<file path="src/rtl/uc_pkg.sv">
// Shared definitions for the SRAM DMA controller: FSM state encoding and command opcodes.
package uc_pkg;

  typedef enum logic [1:0] {
    ST_IDLE = 2'd0,
    ST_RD   = 2'd1,
    ST_WR   = 2'd2,
    ST_DONE = 2'd3
  } state_t;

  localparam logic OP_FILL = 1'b0;
  localparam logic OP_COPY = 1'b1;

endpackage

</file>
<file path="src/rtl/sram_dma_ctrl_if.sv">
// Point-to-point SRAM bus between the DMA controller (master) and a sram_256x8-style memory (slave).
interface sram_dma_ctrl_if #(
  parameter int ADDR_W = 8,
  parameter int DATA_W = 8
);
  logic              sram_write_en;
  logic [ADDR_W-1:0] sram_addr;
  logic [DATA_W-1:0] sram_data_out;
  logic [DATA_W-1:0] sram_data_in;

  modport master (
    output sram_write_en,
    output sram_addr,
    output sram_data_out,
    input  sram_data_in
  );

  modport slave (
    input  sram_write_en,
    input  sram_addr,
    input  sram_data_out,
    output sram_data_in
  );
endinterface

</file>
<file path="src/rtl/sram_dma_ctrl.sv">
// FILL/COPY DMA engine for a single-port async-read SRAM; one byte per WR cycle,
// COPY interleaves a RD cycle before every write so overlapping ranges behave byte-serially.
module sram_dma_ctrl
  import uc_pkg::*;
#(
  parameter int ADDR_W = 8,
  parameter int DATA_W = 8
) (
  input  logic              clk,
  input  logic              arst,
  input  logic              clk_valid,
  input  logic              start,
  input  logic              op,
  input  logic [ADDR_W-1:0] src_addr,
  input  logic [ADDR_W-1:0] dst_addr,
  input  logic [ADDR_W-1:0] len,
  input  logic [DATA_W-1:0] fill_data,
  input  logic              abort,
  output logic              busy,
  output logic              done,
  output logic              aborted,
  output logic [DATA_W-1:0] checksum,
  sram_dma_ctrl_if.master   sram
);

  state_t            r_state;
  state_t            w_state_nxt;
  logic [ADDR_W-1:0] r_src;
  logic [ADDR_W-1:0] r_dst;
  logic [ADDR_W-1:0] r_remain;
  logic [DATA_W-1:0] r_buf;
  logic [DATA_W-1:0] r_fill;
  logic              r_op;
  logic              r_aborted;
  logic [DATA_W-1:0] r_checksum;

  logic              w_last;
  logic [DATA_W-1:0] w_wdata;
  logic              w_busy;
  logic              w_done;
  logic              w_we;
  logic [ADDR_W-1:0] w_addr;
  logic [DATA_W-1:0] w_dout;

  assign w_last  = (r_remain == ADDR_W'(1));
  assign w_wdata = (r_op == OP_COPY) ? r_buf : r_fill;

  always_ff @(posedge clk or posedge arst) begin
    if (arst) begin
      r_state <= ST_IDLE;
    end else begin
      r_state <= w_state_nxt;
    end
  end

  always_comb begin
    w_state_nxt = r_state;
    w_busy      = 1'b1;
    w_done      = 1'b0;
    w_we        = 1'b0;
    w_addr      = r_dst;
    w_dout      = '0;
    unique case (r_state)
      ST_IDLE: begin
        w_busy = 1'b0;
        if (clk_valid && start) begin
          if (len == '0)            w_state_nxt = ST_DONE;
          else if (op == OP_COPY)   w_state_nxt = ST_RD;
          else                      w_state_nxt = ST_WR;
        end
      end
      ST_RD: begin
        w_addr = r_src;
        if (clk_valid) w_state_nxt = abort ? ST_DONE : ST_WR;
      end
      ST_WR: begin
        w_we   = 1'b1;
        w_dout = w_wdata;
        if (clk_valid) begin
          if (w_last || abort)      w_state_nxt = ST_DONE;
          else if (r_op == OP_COPY) w_state_nxt = ST_RD;
          else                      w_state_nxt = ST_WR;
        end
      end
      ST_DONE: begin
        w_done = 1'b1;
        if (clk_valid) w_state_nxt = ST_IDLE;
      end
      default: w_state_nxt = ST_IDLE;
    endcase
  end

  // Datapath registers follow the same clk_valid gating as the state register.
  always_ff @(posedge clk or posedge arst) begin
    if (arst) begin
      r_src      <= '0;
      r_dst      <= '0;
      r_remain   <= '0;
      r_buf      <= '0;
      r_fill     <= '0;
      r_op       <= OP_FILL;
      r_aborted  <= 1'b0;
      r_checksum <= '0;
    end else if (clk_valid) begin
      unique case (r_state)
        ST_IDLE: begin
          if (start) begin
            r_src      <= src_addr;
            r_dst      <= dst_addr;
            r_remain   <= len;
            r_fill     <= fill_data;
            r_op       <= op;
            r_aborted  <= 1'b0;
            r_checksum <= '0;
          end
        end
        ST_RD: begin
          if (abort) r_aborted <= 1'b1;
          else       r_buf     <= sram.sram_data_in;
        end
        ST_WR: begin
          r_checksum <= r_checksum + w_wdata;
          r_src      <= r_src + ADDR_W'(1);
          r_dst      <= r_dst + ADDR_W'(1);
          r_remain   <= r_remain - ADDR_W'(1);
          if (abort) r_aborted <= 1'b1;
        end
        default: ;
      endcase
    end
  end

  assign busy               = w_busy;
  assign done               = w_done;
  assign aborted            = r_aborted;
  assign checksum           = r_checksum;
  assign sram.sram_write_en = w_we;
  assign sram.sram_addr     = w_addr;
  assign sram.sram_data_out = w_dout;

endmodule

</file>
<file path="src/flat_wrapper.sv">
// flat-port wrapper written by rule: the top's interface ports become plain ports
module sram_dma_ctrl_flat import uc_pkg::*;
#(
  parameter int ADDR_W = 8,
  parameter int DATA_W = 8
)
  (clk, arst, clk_valid, start, op, src_addr, dst_addr, len, fill_data, abort, busy, done, aborted, checksum, sram_sram_write_en, sram_sram_addr, sram_sram_data_out, sram_sram_data_in);
  sram_dma_ctrl_if #(.ADDR_W(ADDR_W), .DATA_W(DATA_W)) sram_i ();
  input  logic clk;
  input  logic arst;
  input  logic clk_valid;
  input  logic start;
  input  logic op;
  input  logic [ADDR_W-1:0] src_addr;
  input  logic [ADDR_W-1:0] dst_addr;
  input  logic [ADDR_W-1:0] len;
  input  logic [DATA_W-1:0] fill_data;
  input  logic abort;
  output logic busy;
  output logic done;
  output logic aborted;
  output logic [DATA_W-1:0] checksum;
  output wire logic [$bits(sram_i.sram_write_en)-1:0] sram_sram_write_en;
  output wire logic [$bits(sram_i.sram_addr)-1:0] sram_sram_addr;
  output wire logic [$bits(sram_i.sram_data_out)-1:0] sram_sram_data_out;
  input wire logic [$bits(sram_i.sram_data_in)-1:0] sram_sram_data_in;
  assign sram_sram_write_en = sram_i.sram_write_en;
  assign sram_sram_addr = sram_i.sram_addr;
  assign sram_sram_data_out = sram_i.sram_data_out;
  assign sram_i.sram_data_in = sram_sram_data_in;
  sram_dma_ctrl #(.ADDR_W(ADDR_W), .DATA_W(DATA_W)) u_core (.clk(clk), .arst(arst), .clk_valid(clk_valid), .start(start), .op(op), .src_addr(src_addr), .dst_addr(dst_addr), .len(len), .fill_data(fill_data), .abort(abort), .busy(busy), .done(done), .aborted(aborted), .checksum(checksum), .sram(sram_i));
endmodule
</file>
<file path="config.mk">
export PLATFORM = asap7
export DESIGN_NAME = sram_dma_ctrl_flat
export DESIGN_NICKNAME = d
export VERILOG_FILES = /design/src/rtl/uc_pkg.sv /design/src/rtl/sram_dma_ctrl_if.sv /design/src/rtl/sram_dma_ctrl.sv /design/src/flat_wrapper.sv
export SDC_FILE = /design/constraint.sdc
export NUM_CORES = 1
export LEC_CHECK = 0
export BUFFER_PORTS_ARGS = -buffer_cell BUFx2_ASAP7_75t_R
export CAP_MARGIN = 20
export CORE_UTILIZATION = 60
export CORNER = BC
export DETAILED_ROUTE_END_ITERATION = 16
export HOLD_SLACK_MARGIN = 2.0
export PLACE_DENSITY = 0.86
export SETUP_SLACK_MARGIN = 5.0
export SLEW_MARGIN = 20
export SYNTH_ARGS = -nofsm -noshare
export SYNTH_HDL_FRONTEND = slang
export SYNTH_SLANG_ARGS = --single-unit
export TNS_END_PERCENT = 1
</file>
<file path="constraint.sdc">
# times in ps, capacitances in fF
create_clock -name clk -period 490 [get_ports clk]
set_clock_uncertainty 10 [all_clocks]
set_input_delay 24.5 -clock clk [delete_from_list [all_inputs] [get_ports clk]]
set_output_delay 24.5 -clock clk [all_outputs]
set_load 2 [all_outputs]
</file>
== Word-level counts from Yosys, hierarchy flattened ==
Index checks and enable logic that the tools add are counted.
Word-level totals
  bits in registers: 52
  output and inout bits: 28
  input port bits: 46
Cells by class
  $add $sub $neg: 4
  muxes and demuxes: 27
  reduce and logical (&&, ||, !) cells: 12
  equal/unequal tests: 10
  bitwise operators: 1
Operators by type and width (number)
  $pmux W8 S2: 4
  $mux W8: 7
  $add A8 B1 Y8 const B: 2
  $mux W2: 8
  $reduce_and A3 Y1: 3
  $add A8 B8 Y8: 1
  $eq A8 B1 Y1 const B: 1
  $logic_not A8 Y1: 1
  $ne A2 B2 Y1 const B: 4
  $pmux W2 S4: 1
  $reduce_and A4 Y1: 2
  $sub A8 B1 Y8 const B: 1
  $mux W1: 6
  $eq A2 B2 Y1 const B: 2
  $ne A2 B1 Y1 const B: 2
  $reduce_bool A2 Y1: 2
  $eq A2 B1 Y1 const B: 1
  $logic_not A2 Y1: 1
  $pmux W1 S2: 1
  $reduce_or A2 Y1: 1
  $logic_and A1 B1 Y1: 1
  $logic_or A1 B1 Y1: 1
  $not A1 Y1: 1

== Depth between registers and ports, before layout ==
Gate-level depths: netlist of run 1.
  word-level depth: 5
  mapped depth: 11
  mapped depth without buffers: 9

== Worst setup path after synthesis of run 1 ==
OpenSTA, ideal clock, no wires.
  path type: flip-flop to flip-flop
  start point: reg u_core.r_op
  end point: reg u_core.r_checksum[6], in the netlist u_core.checksum[6]
  data required time: 465.3 ps
  setup slack: 235.6 ps
  arrival time: 229.8 ps
  cell stages (with the launch flop): 12
  library setup time: 14.7 ps
  cells stage by stage: DFFASRHQNx1 BUFx6f INVx5 BUFx6f AOI21x1 FAx1 INVx1 MAJx2 AO221x1 AND5x1 OR3x1 AO21x2
On the way
  cells in the longest elaborated chain, start to end: 3
Ends and longest elaborated chain
  from (decl): RTL line sram_dma_ctrl.sv:33  | logic r_op;
  from (signal assigned): RTL line sram_dma_ctrl.sv:112  | r_op <= op;
  $mux W8: RTL line sram_dma_ctrl.sv:46  | assign w_wdata = (r_op == OP_COPY) ? r_buf : r_fill;
  $add A8 B8 Y8: RTL line sram_dma_ctrl.sv:122  | r_checksum <= r_checksum + w_wdata;
  $pmux W8 S2: RTL line sram_dma_ctrl.sv:105  | unique case (r_state)
  to (signal assigned): RTL line sram_dma_ctrl.sv:122
  to (decl): RTL line sram_dma_ctrl.sv:35  | logic [DATA_W-1:0] r_checksum;
Every way passes these cells.
A chain may end at the register's enable or synchronous reset.

== Worst setup path after layout of run 1 ==
  start point: reg u_core.r_state[1]
  end point: out sram_sram_data_out[1]
On the way
  cells in the longest elaborated chain, start to end: 2
Ends and longest elaborated chain
  from (decl): RTL line sram_dma_ctrl.sv:26  | state_t r_state;
  from (signal assigned): RTL line sram_dma_ctrl.sv:52  | r_state <= w_state_nxt;
  $eq A2 B2 Y1: RTL line sram_dma_ctrl.sv:63  | unique case (r_state)
  $mux W8: RTL line sram_dma_ctrl.sv:63
  to (decl): RTL line flat_wrapper.sv:25  | output wire logic [$bits(sram_i.sram_data_out)-1:0] sram_sram_data_out;
Every way passes these cells.

==> results of run 1 <==
## sequential cells by signal, summed over array words and instances, names as in the netlist
signal / flops
u_core.r_dst: 8
u_core.r_op: 1
u_core.checksum: 8
u_core.r_fill: 8
u_core.aborted: 1
u_core.r_state: 2
u_core.r_src: 8
u_core.r_buf: 8
u_core.r_remain: 8
## metal layers
layer | part of all wire | vias up | track usage | routed length, µm
M3 | 0.50 | 357 | 0.239 | 593
M5 | 0.040 | 0 | 0.0255 | 47
M6 | 0 | 0 | 0 | 0
M4 | 0.13 | 53 | 0.0307 | 157
M7 | 0 | - | 0 | 0
M1 | - | 1701 | - | -
M2 | 0.32 | 2394 | 0.263 | 382
## cell usage in the layout (no fill, tap or decap), drive strengths merged
cell       instances
FA                 1
OR4                3
OA22               3
INV               43
MAJ                4
NOR2              16
AOI21             13
DFFASRHQN         52
OA21              40
OAI22              5
OR5                1
AO211              1
OR3               16
AO221              6
AND2              19
NAND2             35
OR2                9
XNOR2              6
AOI211             2
TIEHI             52
NAND3              1
AND3              18
AO32               5
OAI21             15
BUF              155
AO22               5
AO21              32
AND4               7
AOI22              6
OA211              9
AND5               2
## kinds of logic (layout without fill, tap and decap cells)
| group | after synthesis | in the layout | synth area share |
|---|---|---|---|
| AND/OR/NAND/NOR | 127 | 127 | 0.217 |
| AO/OA/AOI/OAI | 142 | 142 | 0.303 |
| other | 1 | 52 | 0.000829 |
| flip-flops | 52 | 52 | 0.373 |
| XOR/XNOR | 6 | 6 | 0.0185 |
| buffers and inverters | 64 | 198 | 0.0732 |
| adder cells (fa/ha/maj) | 5 | 5 | 0.0138 |
## final timing paths
kind                                                   to  slack (ps)  cells past startpoint
max in group asynchronous  u_core.r_remain[4]$_DFFE_PP0P_         420                      4
hold / removal                u_core.r_buf[4]$_DFFE_PP0P_           3                      4
setup reg to reg           u_core.r_remain[6]$_DFFE_PP0P_         136                      6
setup / recovery                    sram_sram_data_out[1]          84                      6
hold reg to reg            u_core.checksum[1]$_DFFE_PP0P_          30                      1
min in group asynchronous     u_core.r_src[3]$_DFFE_PP0P_           3                      4
## cell type report
cell class	count	area [µm²]	share of cell area
clock inverter	3	0.306	0.00460
sequential	52	19.7	0.296
tap	68	1.98	0.0298
tie	52	2.27	0.0342
inverter	40	1.82	0.0274
timing repair buffer	150	11.0	0.165
clock buffer	5	0.365	0.00547
multi-input combinational	280	29.2	0.438
## power breakdown
part	total, mW	switching, mW	internal (mW)
Sequential	0.374	0.102	0.272
Combinational	0.756	0.387	0.369
Clock	0.0780	0.0578	0.0201
## worst min-delay path, stage by stage
cell    delay (ps)
BUFx2           10
BUFx2           12
BUFx2           12
OA21x2          16
==> results.md, run 1 <==
* Hold_buf cts at 73
* Placed Area at 60.4 µm²
* Dpl cells at between 500 and 600
* Worst VDD drop at between 4 and 5 mV
* Hold WS at 3.03 ps
* Clock-pin slew on the worst setup and hold paths at slightly above 40 ps
* MaxCap Viol Count at 0
* Slew HR at 0.450
* Final setup vio count at 0
* Final Hold Fails at 0
* Drc violations at 0
* CP max stage cell: NAND2x1
* Worst hold start: sram_sram_data_in[4]
* CP required at 456 ps
* Clock Sinks at 52
* Run status: completed
* Mean Syn Cell Area at roughly 0.13 µm²
* CTS resizes at 0
* Post-synthesis cell area at around 53 µm²
* Core Area at around 86 µm²
* Leakage at approximately 34 nW
* Pwr Density at around 18000 mW/mm²
* Async SR Flop Fraction at 1.00
* Via count at between 4000 and 5000
* Worst Setup End Kind: primary output
* Register area share after synthesis at 0.373
* Crit-path max FO at 30
* Setup ws final at 83.9 ps
* Total track usage at 0.114
* Gate Count Post-Synth at 397
* WP buf/inv at 4
* # port buffers at between 70 and 80
* Final WL at 1180 µm
* CTS tree: built
* Initial DRC Count at 138
* Total CTS buffers at 5
* Starting Density at 0.615
* Core Rows at 34
* Routed WL per cell at between 1.5 and 2 µm
* Worst setup path start: u_core.r_state[1]$_DFFE_PP0P_
* Latest clock arrival within the worst-skew pair at between 40 and 50 ps
* Crit Path Class: reg -> out
* Dpl hpwl at slightly above 800 µm
* Vias in the first global route at around 4200
* Max Buffers Root-to-Sink at 2
* Die H at between 10 and 15 µm
* Commonest cells post-synth: DFFASRHQNx1 (52), OA21x2 (40), INVx1 (38), NAND2x1 (34), AO21x1 (29)
* Tmin final at 406 ps
* Max-slew violations at 0
* RSZ-0062 raised after global routing: no
* Count leader, synth: DFFASRHQNx1
* Synth cell types at 38
* Postcts setup bufs at 0
* I/O Pins at between 70 and 80
* Antenna-violating nets left at 0
* Fmax achieved at between 2 and 2.5 GHz
* Arr. time, crit path at between 300 and 400 ps
* Crit-path most repeated cell: INVx1
* Worst path top cell family by delay: buffers and inverters
* Synth Register Bits at between 50 and 60
* Nets at 628
* TNS Setup at 0 ps
* Area share of the largest cell type after synthesis at 0.373
* Synth area leader: DFFASRHQNx1
* Crit path largest cell delay at 77 ps
* Final Cell Area at between 60 and 70 µm²
* Htree depth at 2
* DIE AREA at between 100 and 150 µm²
* Reg-to-reg startpoint: u_core.r_state[1]$_DFFE_PP0P_
* Critical path, cell by cell: BUFx3 > INVx1 > NAND2x1 > INVx1 > AND2x2 > BUFx2
* Synth area leaders: DFFASRHQNx1 (37%), OA21x2 (7.7%), NAND2x1 (5.6%)
* # diodes at 0
* Clk root buf: BUFx2
* Routability cong. at ~0.53
* 1st-pass router iterations at 4
* Fin crit share at 0.829
* Vias/cell at 6.93
* First-pass GRT wire length at 1920 µm
* Congestion Overflow GR at 0
* Crit start category: flip-flop
* Min-delay worst type: in -> reg
* Slew @ Worst Pin at 176 ps
* Die width at 11.4 µm
* Finished Layout Cells at between 600 and 700
* Core Util, Final at 0.776
* Area Overhead vs Synth at 26.2%
* Fraction of layout cells with a size suffix above 1 at 0.436
* Total power at roughly 1.2 mW
* Largest net degree at the start of global routing at 53
* Main synth FF type: DFFASRHQNx1
* Fillers at approximately 420
* Post-Place Setup Slack at approximately 140 ps
* YS warnings at 1
Power figures use the tool's default switching activity.
==> inputs of run 2 (changes only) <==
Settings changed: ABC_AREA set to 1, CORE_UTILIZATION 60 to 52, PLACE_DENSITY 0.86 to 0.79.
Clock period 490 ps to 350 ps, I/O delays scaled along.
==> run 2 against run 1 <==
  * Via count up 2.4%
  * Critical path depth up 4
  * Clock power grew 16%
  * Non-clock buffer count grew 38
  * First-iteration DRC count decreased by 33%
  * Highest routed layer unchanged
  * Synthesized cell count grew 5.3%
  * Combinational power is 55% higher
  * The run now ends with negative hold slack unresolved
==> results.md, run 2 <==
* Crit Path Class: reg -> reg
* Tmin final at ~260 ps
* Clock-pin slew on the worst setup and hold paths at between 30 and 40 ps
* Vias/cell at 6.44
* Crit start category: flip-flop
* Detail Route M4 WL at 124 µm
* Finished Layout Cells at between 700 and 800
* Gate Count Post-Synth at 418
* Top Metal Used: M5
* Part of the power in combinational logic at 0.666
* Dpl cells at 602
* Leakage at about 35 nW
* Die H at approximately 12 µm
* Core Area at 101 µm²
* Via count at about 4600
* Crit-path max FO at 13
* Max Buffers Root-to-Sink at 2
* Antenna-violating nets left at 0
* Drc violations at 0
* Slew @ Worst Pin at about 150 ps
* Count leader, synth: AO21x1
* Setup ws final at just under 90 ps
* Synth area leaders: DFFASRHQNx1 (36%), AO21x1 (9.0%), NOR2x1 (7.6%)
* 1st-pass router iterations at 4
* Worst Setup End Kind: flip-flop
* Final setup vio count at 0
* Seq pwr share at 0.282
* Routed WL per cell at between 1.5 and 2 µm
* Core Rows at 37
* # diodes at 0
* Arr. time, crit path at about 280 ps
* Synth cell types at 31
* Run status: complete, but fails checks
* Post-Place Setup Slack at 97.0 ps
* TNS Setup at 0 ps
* Min-delay worst type: in -> async
* Commonest cells post-synth: AO21x1 (56), INVx1 (53), DFFASRHQNx1 (52), NOR2x1 (47), NAND2x1 (34)
* RSZ-0062 raised after global routing: no
* Fin crit share at 0.749
* Starting Density at 0.534
* Net Sw Power at approximately 0.84 mW
* Area Overhead vs Synth at 30.4%
* Post-synthesis cell area at 54.2 µm²
* Synth Register Bits at 52
* Total track usage at 0.0997
* Sequential Area at ~20 µm²
* Worst VDD drop at about 7.7 mV
* Max-slew violations at 0
* Initial DRC Count at 92
* Clock Sinks at 52
* Die width at about 12 µm
* DRT M2 WL at just under 400 µm
* CTS resizes at 0
* First-pass GRT wire length at ~2000 µm
* Commonest non-fill, non-tap cells in the layout: BUFx2 (186), AO21x1 (56), INVx1 (53)
* Core Util, Final at 0.696
* Internal Power at between 0.9 and 1 mW
* Routability cong. at approximately 0.60
* Nets at a little under 700
* Vias in the first global route at 4490
* Htree depth at 2
* Hold WS at -3.53 ps
* Area share of the largest cell type after synthesis at 0.364
* Congestion Overflow GR at 0
* # port buffers at 73
* Pwr Density at about 25000 mW/mm²
* CP required at about 370 ps
* Fillers at between 500 and 600
* MaxCap Viol Count at 0
* Fraction of layout cells with a size suffix above 1 at 0.386
* Total CTS buffers at 5
* Register area share after synthesis at 0.364
* Switching part of the total at 0.477
* CTS tree: built
* Largest net degree at the start of global routing at 53
* Clock power share at 0.052
* Fmax achieved at about 3.8 GHz
* Main synth FF type: DFFASRHQNx1
* Failing checks: negative hold slack
* Latest clock arrival within the worst-skew pair at about 43 ps
* Async SR Flop Fraction at 1.00
* Final Hold Fails at 3
* Slew HR at 0.532
* YS warnings at 1
* Synth area leader: DFFASRHQNx1
* Final WL at around 1200 µm
* Clk root buf: BUFx2
* Detail Route M3 WL at ~630 µm
* Commonest non-fill, non-tap cell in the layout: BUFx2
* DIE AREA at approximately 150 µm²
* I/O Pins at between 70 and 80
* Reg-to-reg startpoint: u_core.r_op$_DFFE_PP0P_
* Worst setup path start: u_core.r_op$_DFFE_PP0P_
* Multi-input logic area at around 29 µm²
* Mean Syn Cell Area at ~0.13 µm²
* Dpl hpwl at a little over 800 µm
run 2: what timing repair did:
item                       CTS  global route
setup buffers                0             0
hold endpoints to repair    79             2
hold buffers               106             2
setup endpoints to repair    0             0
run 2: final cells by class:
type / instances / share of cell area
multi-input cells: 284 / 0.417
flip-flops and latches: 52 / 0.279
repair buffers: 188 / 0.196
inverters: 60 / 0.0398
tie cells: 52 / 0.0322
well taps: 74 / 0.0306
clock buffers: 5 / 0.00516
clock inverters: 1 / 0.00103
run 2: cells by family (layout without fill, tap and decap cells):
group           after synthesis  in the layout  share of synthesized area
compound gates              147            147                      0.296
simple gates                130            130                      0.225
buf+inv                      81            254                     0.0918
flops                        52             52                      0.364
xor+xnor                      6              6                     0.0178
fa+ha+maj                     1              1                    0.00377
other cells                   1             52                   0.000808
run 2: worst paths after layout:
| path | slack (ps) | end | cells after the start |
|---|---|---|---|
| min | -4 | u_core.r_buf[1]$_DFFE_PP0P_ | 4 |
| max in group asynchronous | 284 | u_core.r_dst[6]$_DFFE_PP0P_ | 4 |
| max | 88 | u_core.checksum[4]$_DFFE_PP0P_ | 10 |
| max reg2reg | 88 | u_core.checksum[4]$_DFFE_PP0P_ | 10 |
| min reg2reg | 31 | u_core.r_src[4]$_DFFE_PP0P_ | 1 |
| min in group clk | 5 | u_core.r_remain[6]$_DFFE_PP0P_ | 4 |
run 2: routing by layer:
layer  up-vias  global-route usage
M1        1777                   -
M2        2457               0.210
M3         318               0.219
M4          62              0.0243
M5           0              0.0310
M6           0                   0
M7           -                   0
run 2: per-stage QoR:
stage	total power [mW]	instance area, µm²
3_5_place_dp	1.59	62.3
4_1_cts	1.75	70.5
6_report	1.75	70.6
3_3_place_gp	1.58	62.3
2_1_floorplan	1.46	56.4
5_1_grt	1.82	70.6
run 2: power groups by stage:
stage,clock [mW],combinational (mW),sequential [mW]
2_1_floorplan,0,0.975,0.482
3_3_place_gp,0,1.08,0.500
3_5_place_dp,0,1.09,0.502
4_1_cts,0.0927,1.16,0.495
5_1_grt,0.0975,1.22,0.502
6_report,0.0903,1.17,0.495
run 2: worst max-delay path: stages (launching register included):
cell	delay (ps)
DFFASRHQNx1	74
INVx8	21
NOR2x2	12
OAI21x1	15
INVx1	12
FAx1	17
INVx1	15
NAND3x1	19
AOI21x1	12
XOR2x2	26
AO21x1	13
